## src/rtl/riscv151_pkg.sv

```systemverilog
// ----------------------------------------------------------------------------
// riscv151_pkg
// Shared constants for the RISC-V 151 core memory map and fetch path.
// Holds the default reset PC, the bubble instruction, the pc bits that pick
// the BIOS and IMEM regions, and the region enumeration used by the fetch
// unit and the data-side memory controllers.
// No ports (package).
// ----------------------------------------------------------------------------
package riscv151_pkg;

  // Address of the first instruction fetched after reset (start of BIOS).
  localparam logic [31:0] RESET_PC_DEFAULT = 32'h4000_0000;

  // addi x0, x0, 0 -- inserted wherever decode must see a bubble.
  localparam logic [31:0] NOP_INST_DEFAULT = 32'h0000_0013;

  // pc bit that selects the BIOS region; it wins over the IMEM bit.
  localparam int BIOS_SEL_BIT_DEFAULT = 30;

  // pc bit that selects the IMEM region when the BIOS bit is clear.
  localparam int IMEM_SEL_BIT_DEFAULT = 28;

  // Memory region an address falls into.
  typedef enum logic [1:0] {
    REGION_UNMAPPED = 2'd0,
    REGION_BIOS     = 2'd1,
    REGION_IMEM     = 2'd2
  } region_e;

endpackage

```

## src/rtl/fetch_region_decode.sv

```systemverilog
// ----------------------------------------------------------------------------
// fetch_region_decode
// Combinational address-region decoder for the RISC-V 151 memory map.
// The BIOS select bit takes priority; the IMEM select bit only counts when
// the BIOS bit is clear. Anything else is unmapped.
// Ports:
//   pc        in  32  address to classify
//   is_bios   out 1   address lies in the BIOS region
//   is_imem   out 1   address lies in the IMEM region
//   unmapped  out 1   address lies in neither region
// ----------------------------------------------------------------------------
module fetch_region_decode
  import riscv151_pkg::*;
#(
  parameter int BIOS_SEL_BIT = BIOS_SEL_BIT_DEFAULT,
  parameter int IMEM_SEL_BIT = IMEM_SEL_BIT_DEFAULT
) (
  input  logic [31:0] pc,
  output logic        is_bios,
  output logic        is_imem,
  output logic        unmapped
);

  // Only two bits of the address matter; the reduction below keeps the
  // remaining bits formally consumed without affecting any output.
  logic unused_pc;
  assign unused_pc = ^pc;

  // Region classification. BIOS has priority so that the IMEM bit is ignored
  // for any BIOS address, and unmapped is simply "neither of the two".
  always_comb begin
    is_bios  = pc[BIOS_SEL_BIT];
    is_imem  = !pc[BIOS_SEL_BIT] && pc[IMEM_SEL_BIT];
    unmapped = !is_bios && !is_imem;
  end

endmodule

```

## src/rtl/riscv_fetch_unit.sv

```systemverilog
// ----------------------------------------------------------------------------
// riscv_fetch_unit
// Instruction-fetch front end for the RISC-V 151 core. Owns the fetch PC,
// drives the synchronous-read BIOS and IMEM address ports with the *next* pc
// so the data for the current pc is on dout one cycle later, selects the
// returned word by region and loads the decode pipeline register.
// Ports:
//   clk, rst                 clock, synchronous active-high reset
//   stall                    hold fetch pc and decode register
//   redirect_valid/_pc       taken branch/jump from execute and its target
//   imem_addr / imem_dout    IMEM port B word address / read data
//   bios_addr / bios_dout    BIOS port A word address / read data
//   fetch_pc                 current fetch pc
//   d_inst, d_pc,
//   d_pc_plus_4, d_valid     decode-stage register contents
//   fault_region             sticky: an unmapped pc reached decode
//   fault_misaligned         sticky: a redirect target had low bits set
// ----------------------------------------------------------------------------
module riscv_fetch_unit
  import riscv151_pkg::*;
#(
  parameter logic [31:0] RESET_PC     = RESET_PC_DEFAULT,
  parameter int          IMEM_ADDR_W  = 14,
  parameter int          BIOS_ADDR_W  = 12,
  parameter int          BIOS_SEL_BIT = BIOS_SEL_BIT_DEFAULT,
  parameter int          IMEM_SEL_BIT = IMEM_SEL_BIT_DEFAULT,
  parameter logic [31:0] NOP_INST     = NOP_INST_DEFAULT
) (
  input  logic                   clk,
  input  logic                   rst,
  input  logic                   stall,
  input  logic                   redirect_valid,
  input  logic [31:0]            redirect_pc,
  output logic [IMEM_ADDR_W-1:0] imem_addr,
  input  logic [31:0]            imem_dout,
  output logic [BIOS_ADDR_W-1:0] bios_addr,
  input  logic [31:0]            bios_dout,
  output logic [31:0]            fetch_pc,
  output logic [31:0]            d_inst,
  output logic [31:0]            d_pc,
  output logic [31:0]            d_pc_plus_4,
  output logic                   d_valid,
  output logic                   fault_region,
  output logic                   fault_misaligned
);

  logic [31:0] pc_q, pc_d;
  logic [31:0] pc_plus_4;
  logic [31:0] d_inst_q, d_inst_d;
  logic [31:0] d_pc_q, d_pc_d;
  logic [31:0] d_pc_plus_4_q, d_pc_plus_4_d;
  logic        d_valid_q, d_valid_d;
  logic        fault_region_q, fault_region_d;
  logic        fault_misaligned_q, fault_misaligned_d;

  logic        is_bios, is_imem, unmapped;
  region_e     region;
  logic [31:0] fetch_inst;

  assign pc_plus_4 = pc_q + 32'd4;

  // Next-pc selection. Reset beats redirect beats stall beats sequential.
  // The result feeds both the pc register and the BRAM address ports, so
  // during a stall the same address is re-presented and dout stays stable.
  always_comb begin
    pc_d = pc_plus_4;
    if (rst) begin
      pc_d = RESET_PC;
    end else if (redirect_valid) begin
      pc_d = {redirect_pc[31:2], 2'b00};
    end else if (stall) begin
      pc_d = pc_q;
    end
  end

  assign imem_addr = pc_d[IMEM_ADDR_W+1:2];
  assign bios_addr = pc_d[BIOS_ADDR_W+1:2];

  fetch_region_decode #(
    .BIOS_SEL_BIT (BIOS_SEL_BIT),
    .IMEM_SEL_BIT (IMEM_SEL_BIT)
  ) u_region (
    .pc       (pc_q),
    .is_bios  (is_bios),
    .is_imem  (is_imem),
    .unmapped (unmapped)
  );

  // Collapse the decoder flags into a region tag and pick the word returned
  // for the current fetch pc. Unmapped fetches yield the bubble instruction.
  always_comb begin
    region = REGION_UNMAPPED;
    if (is_bios) begin
      region = REGION_BIOS;
    end else if (is_imem) begin
      region = REGION_IMEM;
    end

    fetch_inst = NOP_INST;
    case (region)
      REGION_BIOS:     fetch_inst = bios_dout;
      REGION_IMEM:     fetch_inst = imem_dout;
      default:         fetch_inst = NOP_INST;
    endcase
  end

  // Decode register and sticky fault flags. A redirect squashes the
  // wrong-path word even when stalled; a stall freezes everything; an
  // unmapped fetch becomes a bubble but still records its pc so the fault
  // can be traced. The region fault only sets when that bubble actually
  // enters decode (not stalled, not squashed).
  always_comb begin
    d_inst_d           = d_inst_q;
    d_pc_d             = d_pc_q;
    d_pc_plus_4_d      = d_pc_plus_4_q;
    d_valid_d          = d_valid_q;
    fault_region_d     = fault_region_q;
    fault_misaligned_d = fault_misaligned_q;

    if (redirect_valid) begin
      d_inst_d      = NOP_INST;
      d_pc_d        = pc_q;
      d_pc_plus_4_d = pc_plus_4;
      d_valid_d     = 1'b0;
    end else if (stall) begin
      d_inst_d      = d_inst_q;
    end else if (unmapped) begin
      d_inst_d       = NOP_INST;
      d_pc_d         = pc_q;
      d_pc_plus_4_d  = pc_plus_4;
      d_valid_d      = 1'b0;
      fault_region_d = 1'b1;
    end else begin
      d_inst_d      = fetch_inst;
      d_pc_d        = pc_q;
      d_pc_plus_4_d = pc_plus_4;
      d_valid_d     = 1'b1;
    end

    if (redirect_valid && (redirect_pc[1:0] != 2'b00)) begin
      fault_misaligned_d = 1'b1;
    end
  end

  // State registers with synchronous reset. Reset overrides stall and
  // redirect and returns every output to its idle value in one edge.
  always_ff @(posedge clk) begin
    if (rst) begin
      pc_q               <= RESET_PC;
      d_inst_q           <= NOP_INST;
      d_pc_q             <= 32'd0;
      d_pc_plus_4_q      <= 32'd0;
      d_valid_q          <= 1'b0;
      fault_region_q     <= 1'b0;
      fault_misaligned_q <= 1'b0;
    end else begin
      pc_q               <= pc_d;
      d_inst_q           <= d_inst_d;
      d_pc_q             <= d_pc_d;
      d_pc_plus_4_q      <= d_pc_plus_4_d;
      d_valid_q          <= d_valid_d;
      fault_region_q     <= fault_region_d;
      fault_misaligned_q <= fault_misaligned_d;
    end
  end

  assign fetch_pc         = pc_q;
  assign d_inst           = d_inst_q;
  assign d_pc             = d_pc_q;
  assign d_pc_plus_4      = d_pc_plus_4_q;
  assign d_valid          = d_valid_q;
  assign fault_region     = fault_region_q;
  assign fault_misaligned = fault_misaligned_q;

endmodule
```

## config.mk

```make
export PLATFORM = ihp-sg13g2
export DESIGN_NAME = riscv_fetch_unit
export DESIGN_NICKNAME = d
export VERILOG_FILES = /design/src/rtl/riscv151_pkg.sv /design/src/rtl/fetch_region_decode.sv /design/src/rtl/riscv_fetch_unit.sv
export SDC_FILE = /design/constraint.sdc
export NUM_CORES = 1
export LEC_CHECK = 0
export BUFFER_PORTS_ARGS = -buffer_cell sg13g2_buf_2
export CAP_MARGIN = 20
export CORE_MARGIN = 24
export CORE_UTILIZATION = 56
export DETAILED_ROUTE_END_ITERATION = 10
export MAX_ROUTING_LAYER = Metal4
export PLACE_DENSITY = 0.88
export SYNTH_ARGS = -nofsm -noshare
export SYNTH_HDL_FRONTEND = slang
export SYNTH_SLANG_ARGS = --single-unit
```

## constraint.sdc

```tcl
create_clock -name clk -period 3.3 [get_ports clk]
set_input_delay 0.165 -clock clk [delete_from_list [all_inputs] [get_ports clk]]
set_output_delay 0.165 -clock clk [all_outputs]
set_load 0.05 [all_outputs]
```

* Yosys cells after proc, flatten, opt, wreduce, memory -nomap -nowiden *
Cells that the tools add are included.

cells by class
  $add $sub $neg = 1
  eq/ne operators = 3
  bitwise logic cells = 2
  reductions and logical operators = 8
  multiplexer cells = 12

operators by type and width
  operator                                               number
  2-to-1 mux 32 bit                                      7
  one-hot mux 32 bit (2 select lines)                    1
  adder 32 x 3 -> 32 bit, second input constant          1
  2-to-1 mux 16 bit                                      1
  2-to-1 mux 2 bit                                       2
  logical AND 1 bit                                      3
  AND reduction 3 bit                                    1
  equality test 2 x 1 -> 1 bit, second input constant    1
  equality test 2 bit, second input constant             1
  logical NOT 1 bit                                      2
  inequality test 2 x 1 -> 1 bit, second input constant  1
  inverter 1 bit                                         2
  nonzero test 2 bit                                     1
  OR reduction 2 bit                                     1
  2-to-1 mux 1 bit                                       1

storage, ports and cells
  word-level logic and storage cells = 35
  output and inout port bits = 157
  input port bits = 100
  flip-flop bits (word level) = 131

* Logic depth before layout (Yosys ltp) *
  depth in word-level cells = 7
  gate-level depth with buffers = 9
  gate-level depth less buffers = 5

* By module *
A second synthesis with hierarchy kept.

second synthesis, totals
  cells, all modules = 809
  area, all modules = 12313.8 sq um

modules (own cells, without submodules)
  module               cells each  seq. area each (sq um)  instances  area each (sq um)
  riscv_fetch_unit     806         6123.6                  1          12286.6
  fetch_region_decode  3           0.0                     1          27.2

* Least setup slack after synthesis *
Ideal clock, no wire load.

  path kind = reg-to-output
  start point = reg pc_q[4] (netlist: fetch_pc[4])
  end point = out imem_addr[10]
  required time = 3.135 ns
  buffers on the path = 2
  cell stages (with the launch flop) = 8
  arrival time = 1.869 ns
  slack = 1.266 ns
  cells stage by stage = dfrbpq_1 buf_2 nand4_1 nor4_1 nand2_1 xor2_1 o21ai_1 buf_1

on the way
  word-level cells in the longest chain between the ends = 4

RTL lines
  item                    line                     text
  start, declared         riscv_fetch_unit.sv:47   logic [31:0] pc_q, pc_d;
  start signal, assigned  riscv_fetch_unit.sv:157  pc_q <= pc_d;
  adder 32 x 3 -> 32 bit  riscv_fetch_unit.sv:60   assign pc_plus_4 = pc_q + 32'd4;
  2-to-1 mux 32 bit       riscv_fetch_unit.sv:71   end else if (stall) begin
  2-to-1 mux 32 bit       riscv_fetch_unit.sv:69   end else if (redirect_valid) begin
  2-to-1 mux 16 bit       riscv_fetch_unit.sv:67   if (rst) begin
  end, declared           riscv_fetch_unit.sv:34   output logic [IMEM_ADDR_W-1:0] imem_addr,

No other way between the ends. The select of a mux whose other input is x is not followed.

* Worst setup path in the final report *
  start point = reg pc_q[4] (netlist: fetch_pc[4])
  end point = out bios_addr[10]

on the way
  word-level cells in the longest chain between the ends = 4

RTL lines
  item                    line                    text
  adder 32 x 3 -> 32 bit  riscv_fetch_unit.sv:60
  2-to-1 mux 32 bit       riscv_fetch_unit.sv:71
  2-to-1 mux 32 bit       riscv_fetch_unit.sv:69
  2-to-1 mux 16 bit       riscv_fetch_unit.sv:67
  end, declared           riscv_fetch_unit.sv:36  output logic [BIOS_ADDR_W-1:0] bios_addr,

No other way between the ends. The select of a mux whose other input is x is not followed.

==> flow_summary.json <==
{
  "outcome": "complete, but fails checks",
  "violations": "max-fanout violations",
  "antenna_found_initial": 0,
  "rows": 38,
  "yosysSeqAreaShare_pct": 48.7,
  "worst_pin_slew_ns": 0.434,
  "nFillCells": 870,
  "hold_viol": 0,
  "layout-drive-gt1-share_pct": 25.4,
  "clk_path_buf_depth": 3,
  "cp.arrival_ns": 2.03,
  "cts_max_level": 5,
  "synth.distinct_cells": 33,
  "ys_seq_elements": 125,
  "antenna_left": 0,
  "die_h_um": 198,
  "swShare_pct": 20.7,
  "timing_worst_setup_path_type": "reg -> out",
  "clockPowerShare_pct": 42.7,
  "syn-mean-instance-area_sq_um": 16.2,
  "maxCapViolations": 0,
  "p_int_uw": 3740,
  "path_buf_inv": 1,
  "setup_viol": 0,
  "yosysWarnings": 1,
  "drtIter0Drc": 620,
  "regArea_sq_um": 6120,
  "initial_utilization_pct": 58.5,
  "syn_to_final_growth_pct": 35.5,
  "cts_setup_buffers": 0,
  "drv_fanout": 1,
  "grt_pass1_wl_mm": 52.9,
  "firstDrtPassIters": 5,
  "synth_top_cell_area_share_pct": 48.7,
  "post-route-util_pct": 79.2,
  "tap_cells": 0,
  "cp_slowest_cell": "nor4_1",
  "worstPathRequired_ns": 3.13,
  "syn_inst": 776,
  "crit_fanout": 8,
  "ys_top_cells_by_count": "125 x dfrbpq_1, 92 x nand2_1, 77 x buf_1, 77 x nor3_1, 74 x a21oi_1",
  "clk_pin_slew_ns": 0.02,
  "drc": 0,
  "vias": 7076,
  "ios": 257,
  "slew_viol_final": 0,
  "fin_skew_ns": 0.00460,
  "power_density_nw_per_um2": 277,
  "numCtsBuffers": 49,
  "crit_family": "simple AND/OR/NAND/NOR gates",
  "rsz0062_at_grt": "no",
  "layout.nets": 1306,
  "antennaDiodeCount": 0,
  "cts_tree": "built",
  "grt_usage_pct": 16.5,
  "wire_per_inst_um": 29.2,
  "crit_path_max_incr_delay_ns": 0.37,
  "endpoint_kind": "primary output",
  "avgViaCountPerCell": 5.86,
  "synth.largest_area_cell": "dfrbpq_1",
  "synth_area_sq_um": 12600,
  "hold_class": "in -> reg",
  "period_needed_ns": 2.19,
  "clock_latency_ns": 0.37,
  "portBuffers": 250,
  "synth-main-ff-cell": "dfrbpq_1",
  "wl_mm": 35.3,
  "grt_remaining_overflow": 0,
  "ir_worst_vdd_v": 0.00499,
  "max_slew_margin_pct": 82.7,
  "post_cts_resized": 0,
  "place_hpwl_mm": 27.2,
  "fmax_mhz": 457,
  "tns_ns": 0,
  "power_frac_comb_pct": 11.0,
  "leakagePower_uw": 0.412,
  "grt_max_degree": 17,
  "synth.most_common_cell": "dfrbpq_1",
  "crit_chain": "nand4_1 -> nor4_1 -> nand2_1 -> xor2_1 -> o21ai_1 -> buf_2",
  "min_period_over_period_pct": 66.4,
  "coreArea_sq_um": 21500,
  "multiInputGateArea_sq_um": 5130,
  "startpoint_type": "flop",
  "cts.sinks": 125,
  "p_switching_uw": 976,
  "grt_pass1_vias": 7105,
  "cts_root_buffer": "buf_8",
  "holdWs_ns": 0.0184,
  "dieArea_sq_um": 39200,
  "die_w_um": 198,
  "place_congestion": 0.734,
  "p_seq_share_pct": 46.3,
  "yosys-top-cells-area": "dfrbpq_1 49%, nor3_1 5.6%, a21oi_1 5.3%"
}
registers in the layout, indices dropped and copies added (netlist names):
| name | count |
|---|---|
| d_inst | 32 |
| d_pc | 30 |
| d_pc_plus_4 | 30 |
| fetch_pc | 30 |
| d_valid | 1 |
| fault_misaligned | 1 |
| fault_region | 1 |
worst paths after layout:
path | start | endpoint | slack (ns) | cells past startpoint
setup reg to reg | fetch_pc[7]$_SDFF_PP0_ | fetch_pc[23]$_SDFFE_PP0P_ | 1.47 | 6
setup / recovery | fetch_pc[4]$_SDFF_PP0_ | bios_addr[10] | 1.11 | 6
hold / removal | redirect_pc[29] | fetch_pc[29]$_SDFFE_PP0P_ | 0.02 | 3
hold reg to reg | d_pc[30]$_SDFFE_PP0P_ | d_pc[30]$_SDFFE_PP0P_ | 0.30 | 2
power groups by stage:
stage / registers [uW] / clock network, uW / logic (uW)
after CTS: 2180 / 2020 / 514
after floorplan: 2310 / 0 / 239
after detailed placement: 2200 / 0 / 496
after global routing: 2190 / 2100 / 555
after global placement: 2190 / 0 / 489
final: 2180 / 2010 / 519
cells by family (layout without fill, tap and decap cells):
logic type | Yosys count | count (layout) | share of synthesized area (%)
AO/OA/AOI/OAI | 142 | 142 | 11.7
XOR/XNOR | 37 | 37 | 4.27
buffers and inverters | 124 | 426 | 10.4
flip-flops | 125 | 125 | 48.7
multiplexers | 4 | 4 | 0.577
other | 2 | 131 | 0.115
AND/OR/NAND/NOR | 342 | 342 | 24.3
layer usage:
| metal | vias up | wire, um | GRT usage (%) |
|---|---|---|---|
| Metal1 | 3495 | - | - |
| Metal2 | 3275 | 18900 | 31.8 |
| Metal3 | 306 | 13900 | 16.7 |
| Metal4 | 0 | 2410 | 0.881 |
| Metal5 | - | 0 | - |
timing repair:
item,4_1_cts,5_1_grt
endpoints found under the hold margin,18,1
hold buffers,18,1
endpoints found under the setup margin,0,0
final cells by class:
class	instances	area share, %
tie	131	5.58
multi-input combinational	525	30.1
inverter	15	0.479
timing repair buffer	359	19.0
clock inverter	3	0.0958
sequential	125	35.9
clock buffer	49	8.83
worst min-delay path, delay by kind of cell:
family                 cells  cell delay [ns]
AOI/OAI and AO/OA          2             0.12
buffers and inverters      1             0.06
through the flow:
stage	instances	power [uW]	instance area, sq um	setup slack, ns
3_5_place_dp	1136	2690	15200	1.58
3_3_place_gp	1136	2680	15200	1.67
6_report	1207	4720	17000	1.11
4_1_cts	1206	4720	17000	1.15
5_1_grt	1207	4850	17000	0.942
2_1_floorplan	905	2550	13500	1.27
layout by cell type, fill, tap and decap left out, types with 35 or more instances in the layout:
| master | n |
|---|---|
| tiehi | 125 |
| buf_2 | 250 |
| o21ai_1 | 35 |
| nand2_1 | 92 |
| nor2_1 | 50 |
| dfrbpq_1 | 125 |
| buf_1 | 90 |
| a21oi_1 | 74 |
| nor2b_1 | 38 |
| nor3_1 | 77 |
(Power assumes the default switching activity.)
